### src/rtl/bitop_sequencer_pkg.sv
// Shared definitions for the bit-operation sequencer and its bit-op unit.
package bitop_sequencer_pkg;

  // Command encodings presented on cmd; 5..7 are illegal.
  localparam logic [2:0] CMD_BIT = 3'd0;
  localparam logic [2:0] CMD_SET = 3'd1;
  localparam logic [2:0] CMD_RES = 3'd2;
  localparam logic [2:0] CMD_RLD = 3'd3;
  localparam logic [2:0] CMD_RRD = 3'd4;

  // Bit-op unit opcodes; BOP_IDLE parks the unit between commands.
  localparam logic [2:0] BOP_GETBIT  = 3'b000;
  localparam logic [2:0] BOP_SETBIT  = 3'b001;
  localparam logic [2:0] BOP_NSETBIT = 3'b010;
  localparam logic [2:0] BOP_GET4    = 3'b011;
  localparam logic [2:0] BOP_PUT4    = 3'b100;
  localparam logic [2:0] BOP_MERGE44 = 3'b101;
  localparam logic [2:0] BOP_IDLE    = 3'b111;

  typedef enum logic [2:0] {
    S_IDLE = 3'd0,
    S_RD   = 3'd1,
    S_EXEC = 3'd2,
    S_WR   = 3'd3,
    S_DONE = 3'd4
  } state_t;

  function automatic logic cmd_legal(input logic [2:0] c);
    return c <= CMD_RRD;
  endfunction

  function automatic logic cmd_is_rot(input logic [2:0] c);
    return (c == CMD_RLD) || (c == CMD_RRD);
  endfunction

  // Flag byte S,Z,X,H,X,PV,N,C for an 8-bit data result (PV = even parity).
  function automatic logic [7:0] result_flags(input logic [7:0] r);
    return {r[7], (r == 8'h00), r[5], 1'b0, r[3], ~(^r), 1'b0, 1'b0};
  endfunction

endpackage

### src/rtl/bitop_sequencer.sv
// Sequencer for Z80-style BIT/SET/RES/RLD/RRD using an external bit-op unit.
module bitop_sequencer
  import bitop_sequencer_pkg::*;
(
  input  logic        clk,
  input  logic        rst_n,
  input  logic        start,
  input  logic [2:0]  cmd,
  input  logic [2:0]  bit_sel,
  input  logic        use_mem,
  input  logic [7:0]  reg_val,
  input  logic [7:0]  acc_in,
  input  logic [7:0]  flags_in,
  input  logic [7:0]  mem_rdata,
  input  logic        mem_ack,
  input  logic [15:0] bop_out,
  input  logic [7:0]  bop_flags,
  output logic [2:0]  bop_opp,
  output logic [15:0] bop_a,
  output logic [15:0] bop_b,
  output logic [15:0] bop_c,
  output logic        mem_req,
  output logic        mem_we,
  output logic [7:0]  mem_wdata,
  output logic        reg_we,
  output logic [7:0]  reg_wdata,
  output logic        acc_we,
  output logic [7:0]  acc_wdata,
  output logic        flags_we,
  output logic [7:0]  flags_out,
  output logic        busy,
  output logic        done
);

  state_t     state, state_nxt;
  logic [1:0] step, step_nxt;
  logic [2:0] cmd_q, bit_q;
  logic       mem_q;
  logic [7:0] acc_q, flags_q, opnd;
  logic [7:0] res_m, res_a, flag_res;
  logic [3:0] nib_t, nib_u;
  logic       four_step, last_step, in_done;
  logic       unused_bits;

  assign unused_bits = ^bop_out[15:8];
  assign four_step   = cmd_is_rot(cmd_q);
  assign last_step   = four_step ? (step == 2'd3) : 1'b1;
  assign in_done     = (state == S_DONE);

  // State and step registers; reset aborts any command in flight.
  always_ff @(posedge clk or negedge rst_n) begin
    if (!rst_n) begin
      state <= S_IDLE;
      step  <= 2'd0;
    end else begin
      state <= state_nxt;
      step  <= step_nxt;
    end
  end

  // Next-state logic; start is only honoured in IDLE, mem_ack only in RD/WR.
  always_comb begin
    state_nxt = state;
    step_nxt  = step;
    case (state)
      S_IDLE: begin
        if (start) begin
          step_nxt = 2'd0;
          if (!cmd_legal(cmd))                state_nxt = S_DONE;
          else if (use_mem || cmd_is_rot(cmd)) state_nxt = S_RD;
          else                                 state_nxt = S_EXEC;
        end
      end
      S_RD: begin
        if (mem_ack) begin
          state_nxt = S_EXEC;
          step_nxt  = 2'd0;
        end
      end
      S_EXEC: begin
        if (last_step) begin
          step_nxt  = 2'd0;
          state_nxt = (mem_q && (cmd_q != CMD_BIT)) ? S_WR : S_DONE;
        end else begin
          step_nxt = step + 2'd1;
        end
      end
      S_WR: begin
        if (mem_ack) state_nxt = S_DONE;
      end
      S_DONE: state_nxt = S_IDLE;
      default: begin
        state_nxt = S_IDLE;
        step_nxt  = 2'd0;
      end
    endcase
  end

  // Command latches and per-step result capture from the bit-op unit.
  always_ff @(posedge clk or negedge rst_n) begin
    if (!rst_n) begin
      cmd_q    <= 3'd0;
      bit_q    <= 3'd0;
      mem_q    <= 1'b0;
      acc_q    <= 8'h00;
      flags_q  <= 8'h00;
      opnd     <= 8'h00;
      res_m    <= 8'h00;
      res_a    <= 8'h00;
      flag_res <= 8'h00;
      nib_t    <= 4'h0;
      nib_u    <= 4'h0;
    end else begin
      case (state)
        S_IDLE: begin
          if (start) begin
            cmd_q   <= cmd;
            bit_q   <= bit_sel;
            mem_q   <= use_mem || cmd_is_rot(cmd);
            acc_q   <= acc_in;
            flags_q <= flags_in;
            opnd    <= reg_val;
          end
        end
        S_RD: begin
          if (mem_ack) opnd <= mem_rdata;
        end
        S_EXEC: begin
          if (cmd_q == CMD_BIT) begin
            flag_res <= {bop_flags[7:1], flags_q[0]};
          end else if (!four_step) begin
            res_m <= bop_out[7:0];
          end else begin
            case (step)
              2'd0: nib_t <= bop_out[3:0];
              2'd1: res_m <= bop_out[7:0];
              2'd2: nib_u <= bop_out[3:0];
              default: begin
                res_a    <= bop_out[7:0];
                flag_res <= {bop_flags[7:5], 1'b0, bop_flags[3:2], 1'b0, flags_q[0]};
              end
            endcase
          end
        end
        default: begin
        end
      endcase
    end
  end

  // Bit-op unit operands; the unit is parked whenever we are not executing.
  always_comb begin
    bop_opp = BOP_IDLE;
    bop_a   = 16'h0000;
    bop_b   = 16'h0000;
    bop_c   = 16'h0000;
    if (state == S_EXEC) begin
      case (cmd_q)
        CMD_BIT: begin
          bop_opp = BOP_GETBIT;
          bop_a   = {8'h00, opnd};
          bop_c   = {13'h0000, bit_q};
        end
        CMD_SET, CMD_RES: begin
          bop_opp = (cmd_q == CMD_SET) ? BOP_SETBIT : BOP_NSETBIT;
          bop_a   = {8'h00, opnd};
          bop_b   = 16'h0001;
          bop_c   = {13'h0000, bit_q};
        end
        CMD_RLD, CMD_RRD: begin
          case (step)
            2'd0: begin
              bop_opp = BOP_GET4;
              bop_a   = {8'h00, opnd};
              bop_c   = 16'h0001;
            end
            2'd1: begin
              bop_opp = BOP_MERGE44;
              bop_a   = (cmd_q == CMD_RLD) ? {8'h00, opnd}  : {8'h00, acc_q};
              bop_b   = (cmd_q == CMD_RLD) ? {8'h00, acc_q} : {12'h000, nib_t};
            end
            2'd2: begin
              bop_opp = BOP_GET4;
              bop_a   = {8'h00, acc_q};
              bop_c   = 16'h0001;
            end
            default: begin
              bop_opp = BOP_MERGE44;
              bop_a   = {12'h000, nib_u};
              bop_b   = (cmd_q == CMD_RLD) ? {12'h000, nib_t} : {8'h00, opnd};
            end
          endcase
        end
        default: begin
        end
      endcase
    end
  end

  // Handshake, status and write-back outputs, all decoded from the current state.
  always_comb begin
    busy      = (state != S_IDLE);
    mem_req   = (state == S_RD) || (state == S_WR);
    mem_we    = (state == S_WR);
    mem_wdata = (state == S_WR) ? res_m : 8'h00;
    done      = in_done;
    reg_we    = in_done && !mem_q && ((cmd_q == CMD_SET) || (cmd_q == CMD_RES));
    acc_we    = in_done && four_step;
    flags_we  = in_done && ((cmd_q == CMD_BIT) || four_step);
    reg_wdata = reg_we   ? res_m    : 8'h00;
    acc_wdata = acc_we   ? res_a    : 8'h00;
    flags_out = flags_we ? flag_res : 8'h00;
  end

endmodule

### config.mk
export PLATFORM = ihp-sg13g2
export DESIGN_NAME = bitop_sequencer
export DESIGN_NICKNAME = d
export VERILOG_FILES = /design/src/rtl/bitop_sequencer_pkg.sv /design/src/rtl/bitop_sequencer.sv
export SDC_FILE = /design/constraint.sdc
export NUM_CORES = 1
export LEC_CHECK = 0
export ABC_AREA = 1
export CORE_MARGIN = 22
export CORE_UTILIZATION = 40
export DETAILED_ROUTE_END_ITERATION = 6
export DONT_BUFFER_PORTS = 1
export HOLD_SLACK_MARGIN = 0.02
export SYNTH_ARGS = -nofsm -noshare
export SYNTH_HDL_FRONTEND = slang
export SYNTH_SLANG_ARGS = --single-unit
### constraint.sdc
create_clock -name clk -period 1.2 [get_ports clk]
set_clock_uncertainty 0.1 [all_clocks]
set_input_delay 0.06 -clock clk [delete_from_list [all_inputs] [get_ports clk]]
set_output_delay 0.06 -clock clk [all_outputs]
set_load 0.05 [all_outputs]
# After elaboration in Yosys (flattened, before gate mapping)
# Cells that the tools add are included.
[totals]
inputBits = 67
ff_bits = 61
[classes]
n_reduce_logical = 34
n_addsub = 1
mux = 41
n_bitwise = 3
order_cmp = 1
eq_ne = 19
[ops]
columns = ["operator", "count"]
rows = [
  ["$mux 8", 16],
  ["$pmux 8 s2", 4],
  ["$mux 3", 9],
  ["$pmux 8 s3", 1],
  ["$reduce_and 4->1", 4],
  ["$eq 3x2->1 const B", 5],
  ["$pmux 3 s4", 1],
  ["$reduce_and 3->1", 4],
  ["$mux 2", 5],
  ["$eq 3x3->1 const B", 3],
  ["$pmux 3 s3", 1],
  ["$ne 2x2->1 const B", 4],
  ["$pmux 2 s4", 1],
  ["$reduce_or 2->1", 4],
  ["$eq 3x1->1 const B", 2],
  ["$logic_not 3->1", 2],
  ["$logic_or 1x1->1", 6],
  ["$pmux 3 s2", 1],
  ["$reduce_bool 3->1", 2],
  ["$reduce_or 3->1", 2],
  ["$logic_and 1x1->1", 5],
  ["$eq 2x2->1 const B", 2],
  ["$ne 2x1->1 const B", 2],
  ["$reduce_bool 2->1", 2],
  ["8 further kinds", 11],
]

# Logic depth before layout (Yosys ltp)
# Gate-level depths: netlist of run 1.
[logic_depth]
depth_word = 7
depth_mapped = 9
mapped_depth_nobuf = 9

# Worst setup path after synthesis of run 1
# OpenSTA, ideal clock, no wires.
[synth_path]
kind = "reg-to-output"
start = "register state[2]"
end = "output port mem_wdata[0]"
t_arrival_ps = 1300
path_stages_with_launch = 6
slack_ps = -260
cell_sequence = "dfrbpq_1 nor2_2 inv_1 nor2_1 inv_1 nor2_1"
[synth_between]
elab_chain_len = 2
[synth_lines]
columns = ["element", "line_no", "text"]
rows = [
  ["start, declared", "bitop_sequencer.sv:35", "state_t state, state_nxt;"],
  ["start signal, assigned", "bitop_sequencer.sv:56", "state <= state_nxt;"],
  ["$eq 3x2->1", "-", ""],
  ["net mem_we", "bitop_sequencer.sv:23", "output logic mem_we,"],
  ["$mux 8", "bitop_sequencer.sv:205", "mem_wdata = (state == S_WR) ? res_m : 8'h00;"],
  ["end, declared", "bitop_sequencer.sv:24", "output logic [7:0] mem_wdata,"],
]
# The timed path passes the listed nets, and every way through them passes these cells.

# Worst setup path after layout of run 1
[layout_path]
start = "register cmd_q[2]"
end = "output port reg_wdata[3]"
[layout_between]
elab_chain_len = 4
word_cells_on_any_way = 5
classes_between = "eq/ne (2); mux (1); reduce/logical (2)"
[layout_lines]
columns = ["element", "line_no", "text"]
rows = [
  ["start, declared", "bitop_sequencer.sv:37", "logic [2:0] cmd_q, bit_q;"],
  ["start signal, assigned", "bitop_sequencer.sv:117", "cmd_q <= cmd;"],
  ["$eq 3x1->1 or $eq 3x2->1 (tied branches)", "bitop_sequencer.sv:207", "reg_we = in_done && !mem_q && ((cmd_q == CMD_SET) || (cmd_q == CMD_RES));"],
  ["$logic_or 1x1->1 *", "bitop_sequencer.sv:207", ""],
  ["$logic_and 1x1->1 *", "bitop_sequencer.sv:207", ""],
  ["$mux 8 *", "bitop_sequencer.sv:210", "reg_wdata = reg_we ? res_m : 8'h00;"],
  ["end, declared", "bitop_sequencer.sv:26", "output logic [7:0] reg_wdata,"],
]
# Every way passes the cells marked *; elsewhere a longest branch is shown, timed or not.

==> summary.md, run 1 <==
| Metric | Value |
|---|---|
| Chip Height | 170 um |
| Iteration count of the initial detailed-routing pass | 4 |
| First-pass GRT wire length | 25,500 um |
| Net switching power | 0.00352 W |
| Mapped Avg Cell Area | 13.6 um2 |
| Leak Pwr | 459 nW |
| Starting Density | 40.5% |
| Global route overflow | 0 |
| Final Hold Viols | 61 |
| Slew HR | 90.7% |
| Area Overhead vs Synth | 65.5% |
| Required time of the critical path | 1.04 ns |
| Pin count of the biggest net entering global routing | 62 |
| Tap Cells | 0 |
| Filler cell count | 675 |
| Top cell type's share of synthesized area | 47.3% |
| Share of power burned in registers | 39.7% |
| Run status | finished with violations |
| Antenna violations before repair | 0 |
| Area of the die | 0.0288 mm2 |
| Syn Std Cell Area | 0.00632 mm2 |
| Max Clk Rate | 646 MHz |
| Register-to-register setup slack | -0.11 ns |
| Worst-path clk slew | 0.03 ns |
| Vias in the first global route | 3,649 |
| CP endpoint kind | primary output |
| CP Launch Type | register |
| GPL Wtd Cong | 0.554 |
| Critical-path cell list | buf_2 -> buf_2 -> nor2_2 -> nand2_2 -> inv_2 -> a21oi_2 -> inv_2 -> nand3_1 -> buf_4 -> buf_16 -> nor2_2 -> buf_8 |
| Ant diodes | 0 |
| Die X | 170 um |
| TritonCTS clock tree | built |
| YS warnings | 1 |
| Most common library cell in the layout ignoring fill and taps | buf_8 |
| DR WL Metal4 | 907 um |
| Clk sinks | 61 |
| Slowest CP cell | dfrbpq_2 |
| Final WS setup | -0.348 ns |
| # DRC | 0 |
| Commonest non-fill, non-tap cells in the layout | buf_8, nand2_2, dfrbpq_1, dlygate4sd3_1, nand2_1 |
| Worst-Skew Late Latency | 0.33 ns |
| Tot GR Track Use | 7.93% |
| Drt wl/cell | 26.9 um |
| Post-DP HPWL | 11,900 um |
| Worst Hold Slack | -0.262 ns |
| Root buffer cell | buf_4 |
| Arrival time of the worst setup path | 1.39 ns |
| Ys flop type | dfrbpq_1 |
| Sw Ratio | 32.9% |
| H-tree depth | 4 |
| Crit path kind | reg -> out |
| Nets | 731 |
| Critical path's largest stage delay | 0.20 ns |
| RSZ-0062 raised after global routing | yes |
| Seq/Total Area, Yosys | 47.3% |
| DR iter-0 viols | 182 |
| Max Buffers Root-to-Sink | 2 |
| Worst vdd ir | 28.0 mV |
| Logic gate share of total power | 45.4% |
| Fin crit share | 129% |
| Netlist cell types | 23 |
| Pwr Density | 1020 mW/mm2 |
| DR WL Metal3 | 7100 um |
| Pre-CTS setup slack | -0.0250 ns |
| IO buf count | 0 |
| DR vias/cell | 5.48 |
| Int Power | 0.00719 W |
| Failing checks | hold timing, fanout limit, setup timing |
| Cells after synthesis | 464 |
| Share of cells above drive strength 1 | 41.8% |
| Max-fanout violation count | 1 |
| Synth Register Bits | 61 |
| Num CTS Buffers | 17 |
| Slew Limit Fails | 0 |
| Largest area contributor in the netlist | dfrbpq_1 |
| Total number of vias | 3,645 |
| Highest fanout seen on the critical path | 8 |
| Clock power share | 14.9% |
| Row cnt | 33 |
| Final setup TNS | -16.45 ns |
| Finish-stage setup viols | 89 |
| Max Cap Violations | 0 |
| Routed wire length | 17,900 um |
| Slew @ Worst Pin | 0.232 ns |
| Hold Path Class | in -> async |
| Core area | 0.0156 mm2 |
| Minimum clock period | 1.55 ns |
| Top cells by area, synth | dfrbpq_1, nand2_1, nor2_1 |
| IO Count | 157 |
| Metal2 WL | 9890 um |
| Hold Buf Count CTS | 49 |
| Antenna viol nets, final | 0 |
[power groups by stage]
stage	clock network, W	logic (W)	registers (W)
2_1_floorplan	0	0.00232	0.00413
3_3_place_gp	0	0.00337	0.00420
3_5_place_dp	0	0.00345	0.00422
4_1_cts	0.00162	0.00424	0.00422
5_1_grt	0.00170	0.00519	0.00431
6_report	0.00159	0.00486	0.00425
[registers in the layout, indices dropped and copies added, names as in the netlist, 4 cells and up]
| signal | count |
|---|---|
| opnd | 8 |
| acc_q | 8 |
| flag_res | 8 |
| nib_t | 4 |
| res_a | 8 |
| res_m | 8 |
| nib_u | 4 |
[timing repair]
action | 4_1_cts | 5_1_grt
endpoints found under the setup margin | 58 | 110
gates resized for setup | 112 | 96
pin swaps | 33 | 35
setup buffers | 37 | 25
endpoints found under the hold margin | 121 | 61
[per-stage QoR]
step | power (W) | util (%) | instance area, um2 | cells
3_5_place_dp | 0.00767 | 49.8 | 7790 | 548
2_1_floorplan | 0.00645 | - | 6610 | 492
5_1_grt | 0.0112 | 66.9 | 10500 | 665
4_1_cts | 0.0101 | 62.5 | 9770 | 651
6_report | 0.0107 | 66.9 | 10500 | 665
3_3_place_gp | 0.00757 | 49.8 | 7790 | 548
[final timing paths]
path,from,endpoint,cells after the start
max,cmd_q[2],reg_wdata[3],12
min,rst_n,state[0],0
max reg2reg,cmd_q[2],flag_res[6],11
min reg2reg,res_a[3],res_a[3],2
max in group asynchronous,rst_n,res_a[2],0
min in group clk,acc_in[1],acc_q[1],3
[metal layers]
layer   global-route usage [%]  vias up  part of all wire [%]
Metal2                    21.1     1655                    55
Metal1                       -     1866                     -
Metal5                       0        -                     0
Metal3                    11.5      124                    40
Metal4                   0.253        0                   5.1
[layout make-up]
type                    count  area [um2]  area share (%)
repair buffers            196        3410            32.6
multi-input cells         309        3090            29.5
flip-flops and latches     61        3000            28.7
clock buffers              17         392            3.75
inverters                  50         343            3.28
tie cells                  29         210            2.01
clock inverters             3        16.3           0.156
[logic make-up (layout without fill, tap and decap cells)]
| logic type | Yosys count | count (layout) | share of synthesized area [%] |
|---|---|---|---|
| and+or+nand+nor | 232 | 232 | 29.7 |
| other | 1 | 29 | 0.115 |
| DFF | 61 | 61 | 47.3 |
| AOI/OAI and AO/OA | 70 | 70 | 10.3 |
| buffers and inverters | 93 | 266 | 10.6 |
| muxes | 7 | 7 | 2.01 |
[cells in the mapped netlist, types with 2 or more instances]
master    count
nand2_1      91
dfrbpq_1     61
nor2_1       55
inv_1        45
o21ai_1      44
buf_1        33
nand3_1      27
nor2b_1      23
a21oi_1      18
nand2_2      13
nand2b_1     11
a22oi_1       7
mux2_1        7
nor3_1        7
buf_4         5
inv_2         4
nor2_2        4
buf_2         3
buf_8         2
[critical path, delay by kind of cell (launching register included)]
family                 cells  cell delay, ns
AO/OA/AOI/OAI              1            0.04
AND/OR/NAND/NOR            4            0.29
flip-flops                 1            0.20
buffers and inverters      7            0.54
No activity file was read; power rests on OpenSTA's default activity.
==> inputs of run 2 (changes only) <==
--- a/config.mk
+++ b/config.mk
@@ -11,6 +11,7 @@
 export DETAILED_ROUTE_END_ITERATION = 6
 export DONT_BUFFER_PORTS = 1
 export HOLD_SLACK_MARGIN = 0.02
+export REMOVE_ABC_BUFFERS = 1
 export SYNTH_ARGS = -nofsm -noshare
 export SYNTH_HDL_FRONTEND = slang
 export SYNTH_SLANG_ARGS = --single-unit
==> run 2 against run 1 <==
  * The flow finishes with violations (fanout limit, setup timing)
  * Sequential cell count is the same
  * Total power is 1.7% lower
  * Utilization down 1.1 points
  * Routed wire length shrank 0.48%
  * Fmax is 0.52% lower
  * Via count down 0.99%
  * Sequential power about the same
  * Critical path depth decreased by 3
  * Non-clock buffer count increased by 4
  * Clock power barely moved
  * Critical endpoint is now bop_a[6]
==> summary.md, run 2 (same netlist as run 1, synthesis figures left out) <==
| Metric | Value |
|---|---|
| Area Overhead vs Synth | 62.8% (was 65.5%) |
| Routed wire length | 17,800 um (was 17,900 um) |
| Worst-Skew Late Latency | 0.33 ns (about the same) |
| Leak Pwr | 454 nW (was 459 nW) |
| IO Count | 157 (unchanged) |
| Antenna viol nets, final | 0 (unchanged) |
| # DRC | 0 (unchanged) |
| Max Buffers Root-to-Sink | 2 (unchanged) |
| First-pass GRT wire length | 25,600 um (was 25,500 um) |
| Max-fanout violation count | 2 (was 1) |
| Chip Height | 170 um (unchanged) |
| Slew Limit Fails | 0 (unchanged) |
| Final std cells w/o fill | 669 (was 665) |
| Max Clk Rate | 643 MHz (was 646 MHz) |
| Failing checks | fanout limit, setup timing (was hold timing, fanout limit, setup timing) |
| Drt wl/cell | 26.6 um (was 26.9 um) |
| Fin crit share | 130% (was 129%) |
| Hold_sp | bop_flags[2] |
| Finish-stage setup viols | 80 (was 89) |
| Worst flop-to-flop path endpoint | flag_res[6] (unchanged) |
| RSZ-0062 raised after global routing | yes (unchanged) |
| GPL Wtd Cong | 0.567 (was 0.554) |
| Worst-case reg-to-reg path depth | 10 (was 11) |
| Clk sinks | 61 (unchanged) |
| Hold Path Class | in -> reg (was in -> async) |
| Vias in the first global route | 3,624 (was 3,649) |
| WHS Path Cells | 3 |
| Core area | 0.0156 mm2 (unchanged) |
| Antenna violations before repair | 0 (unchanged) |
| Highest fanout seen on the critical path | 5 (was 8) |
| Final WS setup | -0.356 ns (was -0.348 ns) |
| Root buffer cell | buf_4 (unchanged) |
| Required time of the critical path | 1.04 ns (about the same) |
| Pwr Density | 1020 mW/mm2 (about the same) |
| Tap Cells | 0 (unchanged) |
| CP Launch Type | register (unchanged) |
| Worst vdd ir | 14.9 mV (was 28.0 mV) |
| DR iter-0 viols | 211 (was 182) |
| Minimum clock period | 1.56 ns (was 1.55 ns) |
| Num CTS Buffers | 17 (unchanged) |
| DR vias/cell | 5.39 (was 5.48) |
| Most common library cell in the layout ignoring fill and taps | buf_8 (unchanged) |
| Slew @ Worst Pin | 0.238 ns (was 0.232 ns) |
| Crit path kind | reg -> out (unchanged) |
| Run status | finished with violations (unchanged) |
| Global route overflow | 0 (unchanged) |
| Max Cap Violations | 0 (unchanged) |
| Share of cells above drive strength 1 | 36.0% (was 41.8%) |
| Arrival time of the worst setup path | 1.40 ns (was 1.39 ns) |
| Pin count of the biggest net entering global routing | 62 (unchanged) |
| R2R Path Start | cmd_q[1] (was cmd_q[2]) |
| Slew HR | 90.5% (was 90.7%) |
| Commonest non-fill, non-tap cells in the layout | buf_8, nand2_1, dfrbpq_1, dlygate4sd3_1, buf_1 (was buf_8, nand2_2, dfrbpq_1, dlygate4sd3_1, nand2_1) |
| IO buf count | 0 (unchanged) |
| Row cnt | 33 (unchanged) |
| H-tree depth | 4 (unchanged) |
| Register-to-register setup slack | -0.08 ns (was -0.11 ns) |
| Final Hold Viols | 0 (was 61) |
| Die X | 170 um (unchanged) |
| TritonCTS clock tree | built (unchanged) |
| Pre-CTS setup slack | -0.0641 ns (was -0.0250 ns) |
| Tot GR Track Use | 8.06% (was 7.93%) |
| Post-DP HPWL | 12,000 um (was 11,900 um) |
| Starting Density | 40.5% (unchanged) |
| CP endpoint kind | primary output (unchanged) |
| Nets | 735 (was 731) |
| Area of the die | 0.0288 mm2 (unchanged) |
| Total number of vias | 3,609 (was 3,645) |
| Min-Delay Endpoint | flag_res[2] |
| Worst-path clk slew | 0.03 ns (about the same) |
| Iteration count of the initial detailed-routing pass | 4 (unchanged) |
| Ant diodes | 0 (unchanged) |
| Cells after DPL | 546 (was 548) |
| Final setup TNS | -16.08 ns (was -16.45 ns) |
==> run 2: power breakdown <==
| part | total, W | internal (W) | switching [W] |
|---|---|---|---|
| Sequential | 0.00425 | 0.00390 | 0.000357 |
| Clock | 0.00159 | 0.00101 | 0.000583 |
| Combinational | 0.00469 | 0.00217 | 0.00252 |
| Total | 0.0105 | 0.00707 | 0.00346 |
==> run 2: metal layers <==
layer / GRT usage, % / routed length [um]
Metal2: 20.0 / 9100
Metal3: 13.0 / 7910
Metal4: 0.0633 / 808
Metal5: 0 / 0
==> run 2: final cells by class <==
class	instances	area, um2
clock inverter	3	16.3
multi-input combinational	309	2970
tie	29	210
sequential	61	3000
fill	742	5340
clock buffer	17	392
timing repair buffer	200	3340
inverter	50	359
==> run 2: worst max-delay path by stage <==
stage	cells past startpoint	from	to
6_report	9	cmd_q[1]	bop_a[6]
5_1_grt	9	cmd_q[1]	bop_a[5]
4_1_cts	9	cmd_q[2]	bop_a[7]
3_5_place_dp	8	cmd_q[2]	bop_a[6]
3_3_place_gp	8	cmd_q[2]	bop_a[5]
2_1_floorplan	7	cmd_q[2]	bop_a[0]
==> run 2: through the flow <==
step / area (um2) / total power, W / hold slack, ns / utilization, %
final: 10300 / 0.0105 / 0.109 / 65.8
after floorplan: 6140 / 0.00627 / 0.0570 / -
after global routing: 10300 / 0.0111 / 0.0849 / 65.8
after CTS: 9610 / 0.00991 / -0.258 / 61.5
after global placement: 7770 / 0.00761 / 0.0620 / 49.7
after detailed placement: 7770 / 0.00770 / 0.0627 / 49.7
==> run 2: critical path, cell delays in order (launching register included) <==
cell and delay [ns]:
dfrbpq_2 0.20, inv_1 0.06, nand3_1 0.13, nand2_2 0.11, nand2_2 0.13, nand2_2 0.09, buf_2 0.10, nand3_1 0.09
nand2_2 0.06, buf_8 0.09
==> run 2: repair_timing <==
action	4_1_cts	5_1_grt
resized for setup	103	77
pin swaps	14	25
hold buffers	49	2
endpoints found under the hold margin	121	61
endpoints found under the setup margin	74	115
setup buffers	28	28
==> inputs of run 3 (changes only) <==
--- a/config.mk
+++ b/config.mk
@@ -5,12 +5,12 @@
 export SDC_FILE = /design/constraint.sdc
 export NUM_CORES = 1
 export LEC_CHECK = 0
-export ABC_AREA = 1
 export CORE_MARGIN = 22
 export CORE_UTILIZATION = 40
 export DETAILED_ROUTE_END_ITERATION = 6
 export DONT_BUFFER_PORTS = 1
 export HOLD_SLACK_MARGIN = 0.02
+export RECOVER_POWER = 50
 export REMOVE_ABC_BUFFERS = 1
 export SYNTH_ARGS = -nofsm -noshare
 export SYNTH_HDL_FRONTEND = slang
==> run 3 against run 2 <==
  * The run still ends with fanout limit, setup timing unresolved
  * Combinational power fell by 4.7%
  * Via count is 7.7% lower
  * Die area is 0.62% higher
  * Setup slack improved by 0.020 ns
  * Critical path type unchanged
  * Largest cell class unchanged
  * Largest power group unchanged
==> summary.md, run 3 <==
| Metric | Value |
|---|---|
| Largest area contributor in the netlist | dfrbpq_1 (unchanged) |
| Leak Pwr | 460 nW (was 454 nW) |
| Final WS setup | -0.336 ns (was -0.356 ns) |
| Max Cap Violations | 0 (unchanged) |
| Highest fanout seen on the critical path | 5 (unchanged) |
| Chip Height | 170 um (about the same) |
| Most common library cell in the layout ignoring fill and taps | buf_8 (unchanged) |
| Pin count of the biggest net entering global routing | 62 (unchanged) |
| DR vias/cell | 5.59 (was 5.39) |
| Tot GR Track Use | 7.71% (was 8.06%) |
| Slew Limit Fails | 0 (unchanged) |
| Filler cell count | 707 (was 742) |
| GPL Wtd Cong | 0.556 (was 0.567) |
| Synth top cells by count | dfrbpq_1, mux2_1, buf_1 (was nand2_1, dfrbpq_1, nor2_1) |
| Cells after DPL | 483 (was 546) |
| WHS Path Cells | 2 (was 3) |
| Total number of vias | 3,331 (was 3,609) |
| Finish-stage setup viols | 98 (was 80) |
| Row cnt | 33 (unchanged) |
| YS warnings | 1 (unchanged) |
| IO Count | 157 (unchanged) |
| Top cells by area, synth | dfrbpq_1, mux2_1, and2_1 (was dfrbpq_1, nand2_1, nor2_1) |
| Pwr Density | 1010 mW/mm2 (was 1020 mW/mm2) |
| Drt wl/cell | 28.8 um (was 26.6 um) |
| Routed wire length | 17,100 um (was 17,800 um) |
| Iteration count of the initial detailed-routing pass | 4 (unchanged) |
| Tap Cells | 0 (unchanged) |
| Worst vdd ir | 12.1 mV (was 14.9 mV) |
| Run status | finished with violations (unchanged) |
| Required time of the critical path | 1.04 ns (about the same) |
| Clock power share | 15.1% (about the same) |
| Arrival time of the worst setup path | 1.38 ns (was 1.40 ns) |
| Hold Path Class | in -> reg (unchanged) |
| Post-DP HPWL | 12,300 um (was 12,000 um) |
| Minimum clock period | 1.54 ns (was 1.56 ns) |
| # DRC | 0 (unchanged) |
| Final setup TNS | -16.44 ns (was -16.08 ns) |
| Area Overhead vs Synth | 63.2% (was 62.8%) |
| Slew @ Worst Pin | 0.422 ns (was 0.238 ns) |
| Crit path kind | reg -> out (unchanged) |
| Antenna viol nets, final | 0 (unchanged) |
| TritonCTS clock tree | built (unchanged) |
| Ys flop type | dfrbpq_1 (unchanged) |
| Final std cells w/o fill | 596 (was 669) |
| Nets | 662 (was 735) |
| Most common cell in the netlist | dfrbpq_1 (was nand2_1) |
| Root buffer cell | buf_4 (unchanged) |
| RSZ-0062 raised after global routing | yes (unchanged) |
| Max Buffers Root-to-Sink | 2 (unchanged) |
| Worst-Skew Late Latency | 0.33 ns (about the same) |
| Die X | 170 um (about the same) |
| Top cell type's share of synthesized area | 46.9% (was 47.3%) |
| Num CTS Buffers | 17 (unchanged) |
| H-tree depth | 4 (unchanged) |
| Sw Ratio | 29.7% (was 32.8%) |
| Final Hold Viols | 0 (unchanged) |
| Net switching power | 0.00312 W (was 0.00346 W) |
| Antenna violations before repair | 0 (unchanged) |
| Netlist cell types | 32 (was 23) |
| DR iter-0 viols | 244 (was 211) |
| Fin crit share | 128% (was 130%) |
| Int Power | 0.00738 W (was 0.00707 W) |
| Vias in the first global route | 3,348 (was 3,624) |
| Register-to-register setup slack | -0.20 ns (was -0.08 ns) |
| Worst-case reg-to-reg path depth | 8 (was 10) |
| CP Launch Type | register (unchanged) |
| R2R Path Start | cmd_q[1] (unchanged) |
| Area of the die | 0.0290 mm2 (was 0.0288 mm2) |
| Slew HR | 83.2% (was 90.5%) |
| Max Clk Rate | 651 MHz (was 643 MHz) |
| Worst-path clk slew | 0.03 ns (about the same) |
| Ant diodes | 0 (unchanged) |
| Commonest non-fill, non-tap cells in the layout | buf_8, mux2_1, dfrbpq_1, dlygate4sd3_1, buf_1 (was buf_8, nand2_1, dfrbpq_1, dlygate4sd3_1, buf_1) |
| Clk sinks | 61 (unchanged) |
| Cells after synthesis | 383 (was 464) |
| Share of power burned in registers | 42.3% (was 40.4%) |
| IO buf count | 0 (unchanged) |
| CP endpoint kind | primary output (unchanged) |
| Logic gate share of total power | 42.6% (was 44.5%) |
| Max-fanout violation count | 2 (unchanged) |
| Core area | 0.0157 mm2 (was 0.0156 mm2) |
| Hold_sp | acc_in[3] (was bop_flags[2]) |
| Failing checks | fanout limit, setup timing (unchanged) |
| Share of cells above drive strength 1 | 33.7% (was 36.0%) |
| Starting Density | 40.6% (was 40.5%) |
| Min-Delay Endpoint | acc_q[3] (was flag_res[2]) |
| Worst flop-to-flop path endpoint | nib_t[1] (was flag_res[6]) |
| Synth Register Bits | 61 (unchanged) |
| Global route overflow | 0 (unchanged) |
| Mapped Avg Cell Area | 16.6 um2 (was 13.6 um2) |
| Syn Std Cell Area | 0.00637 mm2 (was 0.00632 mm2) |
| First-pass GRT wire length | 24,400 um (was 25,600 um) |
| Seq/Total Area, Yosys | 46.9% (was 47.3%) |
-- run 3: area by class of cell --
type / count / area, um2 / area share, %
multi-input cells: 256 / 3020 / 29.0
flip-flops and latches: 61 / 3000 / 28.9
clock inverters: 3 / 16.3 / 0.157
tie cells: 29 / 210 / 2.02
clock buffers: 17 / 392 / 3.77
inverters: 16 / 103 / 0.994
repair buffers: 214 / 3650 / 35.1
-- run 3: cell families (layout without fill, tap and decap cells) --
family                    after synthesis  count (layout)  synth area share (%)
muxes                                  54              54                  15.4
buffers and inverters                  65             250                  7.94
other                                   1              29                 0.114
and+or+nand+nor                       141             141                  20.3
AOI/OAI and AO/OA                      60              60                  9.16
xor gates and xnor gates                1               1                 0.228
DFF                                    61              61                  46.9
-- run 3: critical path: stages (launching register included) --
cell,delay (ns)
dfrbpq_2,0.21
or2_1,0.12
mux2_2,0.16
buf_1,0.09
nor2_2,0.13
buf_2,0.13
and2_1,0.12
buf_8,0.10
-- run 3: power groups by stage --
stage               logic (W)  registers [W]  clock network, W
global placement      0.00329        0.00438                 0
detailed placement    0.00338        0.00441                 0
finish                0.00447        0.00444           0.00159
global route          0.00475        0.00453           0.00171
CTS                   0.00409        0.00442           0.00162
floorplan             0.00204        0.00435                 0
-- run 3: what timing repair did --
action,CTS,global route
pin swaps,53,23
gates resized for setup,92,52
hold endpoints to repair,121,61
hold buffers,49,2
setup buffers,35,18
setup endpoints to repair,96,106
-- run 3: worst max-delay path by stage --
stage                  start           end  slack (ns)  cells past startpoint
finish              cmd_q[1]  acc_wdata[3]       -0.34                      7
global route        cmd_q[1]  acc_wdata[3]       -0.40                      7
detailed placement  cmd_q[1]      bop_a[2]       -0.06                      8
global placement    cmd_q[1]      bop_a[3]       -0.04                      8
CTS                 cmd_q[1]      bop_a[2]       -0.33                      8
floorplan           cmd_q[0]  flags_out[0]       -0.42                      3
-- run 3: through the flow --
step,instance area (um2),total power (W),util (%),setup WS (ns),hold WS (ns)
2_1_floorplan,6160,0.00640,-,-0.421,0.0570
3_3_place_gp,8100,0.00767,51.6,-0.0416,0.0630
3_5_place_dp,8100,0.00779,51.6,-0.0641,0.0741
4_1_cts,10000,0.0101,63.9,-0.333,-0.255
5_1_grt,10400,0.0110,66.3,-0.402,0.0927
6_report,10400,0.0105,66.3,-0.336,0.125
-- run 3: per-layer routing --
layer	part of all wire [%]	wire length, um	up-vias	GRT usage, %
Metal1	-	-	1720	-
Metal3	42	7230	93	12.0
Metal2	54	9200	1516	19.7
Metal4	4.0	689	2	0.0946
Metal5	0.12	21	-	0
